## src/rtl/adc_link_pkg.sv

```systemverilog
// Shared definitions for the ADC sample link (sender and receiver):
// word width, bank depth, sample_mode codes, write-FSM encodings and
// the mode-to-frame-length mapping.
package adc_link_pkg;

  localparam int ADC_DATA_W    = 16;
  localparam int ADC_MAX_DEPTH = 64;
  localparam int ADC_ADDR_W    = 6;
  localparam int ADC_LEN_W     = ADC_ADDR_W + 1;

  localparam logic [3:0] MODE_16 = 4'd0;
  localparam logic [3:0] MODE_32 = 4'd1;
  localparam logic [3:0] MODE_64 = 4'd2;

  typedef enum logic [1:0] {
    W_IDLE    = 2'd0,
    W_CAPTURE = 2'd1,
    W_COMMIT  = 2'd2
  } wr_state_e;

  // Frame length implied by sample_mode; unknown codes keep the previous length.
  function automatic logic [ADC_LEN_W-1:0] mode_len(input logic [3:0]           mode,
                                                    input logic [ADC_LEN_W-1:0] prev);
    case (mode)
      MODE_16: mode_len = ADC_LEN_W'(16);
      MODE_32: mode_len = ADC_LEN_W'(32);
      MODE_64: mode_len = ADC_LEN_W'(64);
      default: mode_len = prev;
    endcase
  endfunction

endpackage

```

## src/rtl/adc_rx_bank_ram.sv

```systemverilog
// Ping-pong sample store: two banks of 2**ADDR_W words, address {bank, idx}.
// Synchronous write port, registered read port (read data resets to 0 so
// rd_data is clean out of reset).
module adc_rx_bank_ram #(
  parameter int DATA_W = 16,
  parameter int ADDR_W = 6
) (
  input  logic              clk,
  input  logic              reset_n,
  input  logic              we,
  input  logic [ADDR_W:0]   waddr,
  input  logic [DATA_W-1:0] wdata,
  input  logic              re,
  input  logic [ADDR_W:0]   raddr,
  output logic [DATA_W-1:0] rdata
);

  logic [DATA_W-1:0] mem [2**(ADDR_W+1)];

  // Write port
  always_ff @(posedge clk) begin
    if (we) mem[waddr] <= wdata;
  end

  // Registered read port
  always_ff @(posedge clk or negedge reset_n) begin
    if (!reset_n)  rdata <= '0;
    else if (re)   rdata <= mem[raddr];
  end

endmodule

```

## src/rtl/adc_frame_recv.sv

```systemverilog
// Receive side of the ADC sample link. Captures sample bursts into a
// ping-pong buffer, checks frame length against sample_mode and hands
// whole frames to a reader while the next frame is being captured.
// Optional: define ADC_RX_TIMEOUT_EN to abort a frame after TIMEOUT_CYC
// idle cycles in W_CAPTURE.
module adc_frame_recv
  import adc_link_pkg::*;
#(
  parameter int DATA_W      = ADC_DATA_W,
  parameter int MAX_DEPTH   = ADC_MAX_DEPTH,
  parameter int ADDR_W      = ADC_ADDR_W,
  parameter int TIMEOUT_CYC = 256
) (
  input  logic              clk,
  input  logic              reset_n,
  input  logic [DATA_W-1:0] din,
  input  logic              din_valid,
  input  logic              sync_in,
  input  logic [3:0]        sample_mode,
  input  logic              rd_en,
  output logic [DATA_W-1:0] rd_data,
  output logic              rd_valid,
  output logic              frame_ready,
  output logic [ADDR_W:0]   frame_len,
  output logic              frame_err,
  output logic              overflow,
  output logic              busy
);

  localparam int              LEN_W   = ADDR_W + 1;
  localparam logic [LEN_W-1:0] DEPTH_L = LEN_W'(MAX_DEPTH);

  if (TIMEOUT_CYC < 1) begin : g_tmo_chk
    $error("adc_frame_recv: TIMEOUT_CYC must be at least 1");
  end

  // Write side
  wr_state_e        state;
  logic             wr_bank;
  logic [LEN_W-1:0] wr_cnt;
  logic [LEN_W-1:0] exp_len;
  logic             lost;      // a word hit a still-occupied bank: frame unusable
  logic             ovf_err;   // words beyond MAX_DEPTH were dropped

  // Bank bookkeeping / read side
  logic [1:0]             full, err_q;
  logic [1:0][LEN_W-1:0]  len_q;
  logic                   rd_bank;   // oldest full bank; frames alternate banks
  logic [ADDR_W-1:0]      rd_ptr;

  logic [1:0]             full_nxt, err_nxt;
  logic [1:0][LEN_W-1:0]  len_nxt;
  logic                   rd_bank_nxt;

  logic                   we;
  logic [ADDR_W-1:0]      wr_idx;
  logic                   at_max, rd_acc, rd_last, bank_free, commit_ok, err_new;
  logic                   tmo_abort;

  assign at_max    = (wr_cnt >= DEPTH_L);
  assign rd_acc    = rd_en & frame_ready;
  assign rd_last   = rd_acc & ({1'b0, rd_ptr} == (len_q[rd_bank] - 1'b1));
  // A bank emptied by the final read this cycle is free for a same-cycle commit.
  assign bank_free = ~full[wr_bank] | (rd_last & (rd_bank == wr_bank));
  assign commit_ok = (state == W_COMMIT) & bank_free & ~lost;
  assign err_new   = ovf_err | (wr_cnt != exp_len);

`ifdef ADC_RX_TIMEOUT_EN
  localparam int             TMO_W    = $clog2(TIMEOUT_CYC + 1);
  localparam logic [TMO_W-1:0] TMO_LAST = TMO_W'(TIMEOUT_CYC - 1);
  logic [TMO_W-1:0] tmo_cnt;

  assign tmo_abort = (state == W_CAPTURE) & ~din_valid & ~sync_in & (tmo_cnt == TMO_LAST);

  // Idle-cycle counter while capturing; any valid word restarts it
  always_ff @(posedge clk or negedge reset_n) begin
    if (!reset_n)                          tmo_cnt <= '0;
    else if (state != W_CAPTURE || din_valid) tmo_cnt <= '0;
    else                                   tmo_cnt <= tmo_cnt + 1'b1;
  end
`else
  assign tmo_abort = 1'b0;
`endif

  // RAM write enable; writes into an occupied bank are suppressed to protect its frame
  always_comb begin
    we     = 1'b0;
    wr_idx = '0;
    case (state)
      W_IDLE:    if (din_valid) we = ~full[wr_bank];
      W_CAPTURE: if (din_valid && !at_max) begin
                   we     = ~full[wr_bank];
                   wr_idx = wr_cnt[ADDR_W-1:0];
                 end
      default: ;
    endcase
  end

  // Next bank state: final read frees the oldest bank, commit fills the write bank
  always_comb begin
    full_nxt    = full;
    len_nxt     = len_q;
    err_nxt     = err_q;
    rd_bank_nxt = rd_bank;
    if (rd_last) begin
      full_nxt[rd_bank] = 1'b0;
      rd_bank_nxt       = ~rd_bank;
    end
    if (commit_ok) begin
      full_nxt[wr_bank] = 1'b1;
      len_nxt[wr_bank]  = wr_cnt;
      err_nxt[wr_bank]  = err_new;
    end
  end

  // Bank flags and the registered view of the pending frame
  always_ff @(posedge clk or negedge reset_n) begin
    if (!reset_n) begin
      full        <= '0;
      len_q       <= '0;
      err_q       <= '0;
      rd_bank     <= 1'b0;
      frame_ready <= 1'b0;
      frame_len   <= '0;
      frame_err   <= 1'b0;
    end else begin
      full        <= full_nxt;
      len_q       <= len_nxt;
      err_q       <= err_nxt;
      rd_bank     <= rd_bank_nxt;
      frame_ready <= full_nxt[rd_bank_nxt];
      frame_len   <= full_nxt[rd_bank_nxt] ? len_nxt[rd_bank_nxt] : '0;
      frame_err   <= full_nxt[rd_bank_nxt] & err_nxt[rd_bank_nxt];
    end
  end

  // Read pointer and data-valid flag
  always_ff @(posedge clk or negedge reset_n) begin
    if (!reset_n) begin
      rd_ptr   <= '0;
      rd_valid <= 1'b0;
    end else begin
      rd_valid <= rd_acc;
      if (rd_last)     rd_ptr <= '0;
      else if (rd_acc) rd_ptr <= rd_ptr + 1'b1;
    end
  end

  // Write FSM: capture, length check, commit or drop
  always_ff @(posedge clk or negedge reset_n) begin
    if (!reset_n) begin
      state    <= W_IDLE;
      wr_bank  <= 1'b0;
      wr_cnt   <= '0;
      exp_len  <= LEN_W'(16);
      lost     <= 1'b0;
      ovf_err  <= 1'b0;
      overflow <= 1'b0;
      busy     <= 1'b0;
    end else begin
      overflow <= 1'b0;
      case (state)
        W_IDLE: begin
          if (din_valid) begin
            wr_cnt  <= LEN_W'(1);
            exp_len <= LEN_W'(mode_len(sample_mode, ADC_LEN_W'(exp_len)));
            lost    <= full[wr_bank];
            ovf_err <= 1'b0;
            busy    <= 1'b1;
            state   <= sync_in ? W_COMMIT : W_CAPTURE;
          end
        end
        W_CAPTURE: begin
          if (din_valid) begin
            if (at_max) ovf_err <= 1'b1;
            else begin
              wr_cnt <= wr_cnt + 1'b1;
              if (full[wr_bank]) lost <= 1'b1;
            end
          end
          if (sync_in) state <= W_COMMIT;
          else if (tmo_abort) begin
            state  <= W_IDLE;
            wr_cnt <= '0;
            busy   <= 1'b0;
          end
        end
        W_COMMIT: begin
          wr_cnt <= '0;
          busy   <= 1'b0;
          state  <= W_IDLE;
          if (commit_ok) wr_bank  <= ~wr_bank;
          else           overflow <= 1'b1;
        end
        default: begin
          state <= W_IDLE;
          busy  <= 1'b0;
        end
      endcase
    end
  end

  adc_rx_bank_ram #(
    .DATA_W (DATA_W),
    .ADDR_W (ADDR_W)
  ) u_ram (
    .clk     (clk),
    .reset_n (reset_n),
    .we      (we),
    .waddr   ({wr_bank, wr_idx}),
    .wdata   (din),
    .re      (rd_acc),
    .raddr   ({rd_bank, rd_ptr}),
    .rdata   (rd_data)
  );

endmodule

```

## config.mk

```make
export PLATFORM = asap7
export DESIGN_NAME = adc_frame_recv
export DESIGN_NICKNAME = d
export VERILOG_FILES = /design/src/rtl/adc_link_pkg.sv /design/src/rtl/adc_rx_bank_ram.sv /design/src/rtl/adc_frame_recv.sv
export SDC_FILE = /design/constraint.sdc
export NUM_CORES = 2
export LEC_CHECK = 0
export BUFFER_PORTS_ARGS = -buffer_cell BUFx3_ASAP7_75t_R
export CAP_MARGIN = 20
export CORE_AREA = 2 2 61.9 62.1
export CORNER = TC
export DETAILED_ROUTE_END_ITERATION = 10
export DIE_AREA = 0 0 63.9 64.1
export GPL_TIMING_DRIVEN = 0
export PLACE_DENSITY = 0.57
export SLEW_MARGIN = 25
export SYNTH_ARGS = -nofsm -noshare
export SYNTH_HDL_FRONTEND = slang
export SYNTH_SLANG_ARGS = --single-unit
```

## constraint.sdc

```tcl
# times in ps, capacitances in fF
create_clock -name clk -period 430 [get_ports clk]
set_clock_uncertainty 10 [all_clocks]
set_input_delay 43 -clock clk [delete_from_list [all_inputs] [get_ports clk]]
set_output_delay 43 -clock clk [all_outputs]
set_load 10 [all_outputs]
```

==> impl_metrics.json <==
{
  "die_width_um": 63.90,
  "total_power_density_per_cell_area_nw_per_um2": 11540,
  "crit_type": "reg2reg",
  "ys_warn_count": 1,
  "grt_setup_unrepaired": "true",
  "ctsRootBufferMaster": "BUFx16f_ASAP7_75t_R",
  "worst_slew_margin_rel_pct": 37.99,
  "timing.critical_path.slowest_stage_cell": "DFFASRHQNx1_ASAP7_75t_R",
  "final.period_utilization_pct": 135.6,
  "synthMostInstantiatedCell": "AO21x1_ASAP7_75t_R",
  "via_count_of_the_first_global_routing_pass": 98130,
  "drc": 0,
  "dieArea_um2": 4096,
  "irDropWorstVdd_uv": 8238,
  "clock.fmax_mhz": 1715,
  "synthTopCellsByCount": "AO21x1_ASAP7_75t_R, DFFHQNx1_ASAP7_75t_R, NOR2x1_ASAP7_75t_R",
  "maxSlewViolCount": 0,
  "first_pass_grt_wire_length_um": 101600,
  "largest_fanout_on_the_critical_path": 10,
  "max_cap_violations": 0,
  "clkLatencyLatePin_ps": 139,
  "final_nets": 11860,
  "syn2layout_area_growth_pct": 14.01,
  "floorplan.initialDensity_pct": 39.82,
  "via_count": 135900,
  "crit_required_ps": 526,
  "crit_top_cell": "BUFx6f_ASAP7_75t_R",
  "tritoncts_num_sinks": 2116,
  "ctsHtreeMaxLevel": 3,
  "cp_cell_sequence": "BUFx6f -> INVx4 -> BUFx6f -> BUFx6f -> BUFx12f -> OA211x2 -> OA211x2 -> OR3x1 -> AO33x2 -> AO221x2 -> AOI21x1",
  "finish.instance_area_um2": 1628,
  "hold_slack_ps": 15.62,
  "top_level_ports": 53,
  "end_kind": "register",
  "power.static_leakage_uw": 1.809,
  "place_hpwl_um": 56990,
  "tritoncts_clock_tree": "built",
  "drt_pre_antenna_iters": 8,
  "final_total_negative_setup_slack_ps": -31290,
  "finalCriticalPeriod_ps": 583.0,
  "final_antenna_net_count": 0,
  "synth_flop_cell": "DFFHQNx1_ASAP7_75t_R",
  "netlist.area_leader.share_pct": 41.82,
  "grt.total_usage_pct": 23.39,
  "synth.area.top_cells": "DFFHQNx1_ASAP7_75t_R, AO21x1_ASAP7_75t_R, NOR2x1_ASAP7_75t_R",
  "grt_util_m3_pct": 39.47,
  "violations": "setup timing",
  "worst_setup_path_start_kind": "register",
  "outcome": "finished with violations",
  "fp.dieH_um": 64.10,
  "gpl.final_weighted_congestion": 0.7726,
  "globalRoute.busiestLayer": "M2",
  "hold_viol_final": 0,
  "report.final.setup_viol": 1719,
  "worst_path_clk_slew_ps": 23,
  "maximum_number_of_pins_on_one_net_before_global_route_repair": 69,
  "seqCellArea_um2": 623.0,
  "cell_count_after_synthesis": 11200,
  "cts_inserted_buffers": 120,
  "globalRoutem2Util_pct": 41.49,
  "setup_slack_after_layout_ps": -153.0,
  "fillers": 17370,
  "antenna-diode-count": 0,
  "grtUsagem4_pct": 21.36,
  "post_route_cells_drive_above_1_share_pct": 34.55,
  "vias_per_cell": 10.79,
  "yosysSeqAreaShare_pct": 43.63,
  "core_um2": 3586,
  "max-clock-path-buffers": 4,
  "synth_top_cell_by_area": "DFFHQNx1_ASAP7_75t_R",
  "place_area_um2": 1453,
  "async_flop_share_pct": 3.214,
  "routed_wire_length_per_instance_um": 6.801,
  "synthesized_cell_area_um2": 1428,
  "drt_first_iter_violations": 3949,
  "timing.hold.worst.class": "in2reg",
  "worst_endpoint_data_arrival_time_ps": 679,
  "wl_um": 85660,
  "yosysUniqueCellTypes": 43,
  "synth-seq-cells": 2116,
  "leftover_overflow_at_the_end_of_global_routing": 0,
  "port_buffers": 35,
  "crit_path_max_incr_delay_ps": 61,
  "core.rowCount": 222,
  "final_core_util_pct": 45.39,
  "tightest_slew_ps": 198.4,
  "syn_area_per_cell_um2": 0.1275,
  "multi_input_area_um2": 735.9
}
-- cells by family after synthesis --
family | count (synthesis) | synth area share, %
buffers and inverters | 1229 | 6.154
XOR/XNOR | 14 | 0.1583
AO/OA/AOI/OAI | 4280 | 28.06
other | 1 | 0.003063
flip-flops | 2116 | 43.63
AND/OR/NAND/NOR | 3560 | 22.00
-- cells in the final DEF, fill, tap and decap left out, drive strengths merged, types with 69 or more instances in the layout --
cell	n
AO21	3228
AND2	987
NAND2	624
AOI21	69
OA21	540
OA211	326
NOR2	1579
OR3	99
BUF	1737
INV	146
DFFHQN	2048
AND3	91
OR2	144
-- worst paths after layout --
| kind | slack (ps) | cells after the start | endpoint | from |
|---|---|---|---|---|
| max in group asynchronous | 318 | 8 | exp_len[4] | reset_n |
| hold / removal | 16 | 7 | u_ram.mem[103][0] | din[0] |
| setup reg to reg | -153 | 11 | u_ram.rdata[4] | rd_ptr[0] |
| hold reg to reg | 42 | 1 | u_ram.mem[99][13] | u_ram.mem[99][13] |
| setup / recovery | -153 | 11 | u_ram.rdata[4] | rd_ptr[0] |
| min in group asynchronous | 24 | 8 | u_ram.rdata[14] | reset_n |
-- through the flow --
stage / total power (µW) / std cells / setup slack [ps]
final: 18790 / 12600 / -153.0
after CTS: 17910 / 12330 / -101.2
after floorplan: 9144 / 11270 / 3.897
after global placement: 12140 / 11970 / -273.5
after global routing: 18290 / 12600 / -110.2
after detailed placement: 12130 / 11970 / -273.2
-- power by group --
part / total (µW) / switching (µW) / internal, µW
clock: 5760 / 2350 / 3410
sequential: 5840 / 15.1 / 5820
combinational: 7200 / 5150 / 2050
total: 18800 / 7510 / 11300
-- worst max-delay path: cells and delay by family, from the launching register on --
| family | cells | cell delay [ps] |
|---|---|---|
| buffers and inverters | 5 | 142 |
| AO/OA/AOI/OAI | 5 | 212 |
| AND/OR/NAND/NOR | 1 | 43 |
| flip-flops | 1 | 61 |
-- registers in the layout, indices dropped and copies added, names as in the netlist --
register and count:
busy 1, err_q 2, exp_len 3, frame_err 1, frame_len 7, frame_ready 1, full 2, len_q 14
lost 1, overflow 1, ovf_err 1, rd_bank 1, rd_ptr 6, rd_valid 1, state 2, u_ram.mem 2048
u_ram.rdata 16, wr_bank 1, wr_cnt 7
-- area by class of cell --
cell class	count	area share, %
tap	668	1.197
sequential	2116	38.27
inverter	115	0.3323
clock buffer	180	3.972
timing repair buffer	457	3.020
multi-input combinational	7854	45.21
buffer	1100	7.520
tie	68	0.1827
clock inverter	37	0.3009
-- routing by layer --
layer	vias up	wire, µm
M5	854	9613
M1	38680	-
M6	60	1211
M4	4963	19840
M2	72700	21700
M7	-	199
M3	18670	33100
-- what timing repair did --
item | in CTS | in global routing
setup buffers | 32 | 191
hold endpoints to repair | 576 | 0
pin swaps | 26 | 68
cloned | 1 | 86
hold buffers | 112 | 0
endpoints found under the setup margin | 2081 | 2078
No activity file was read; power rests on OpenSTA's default activity.
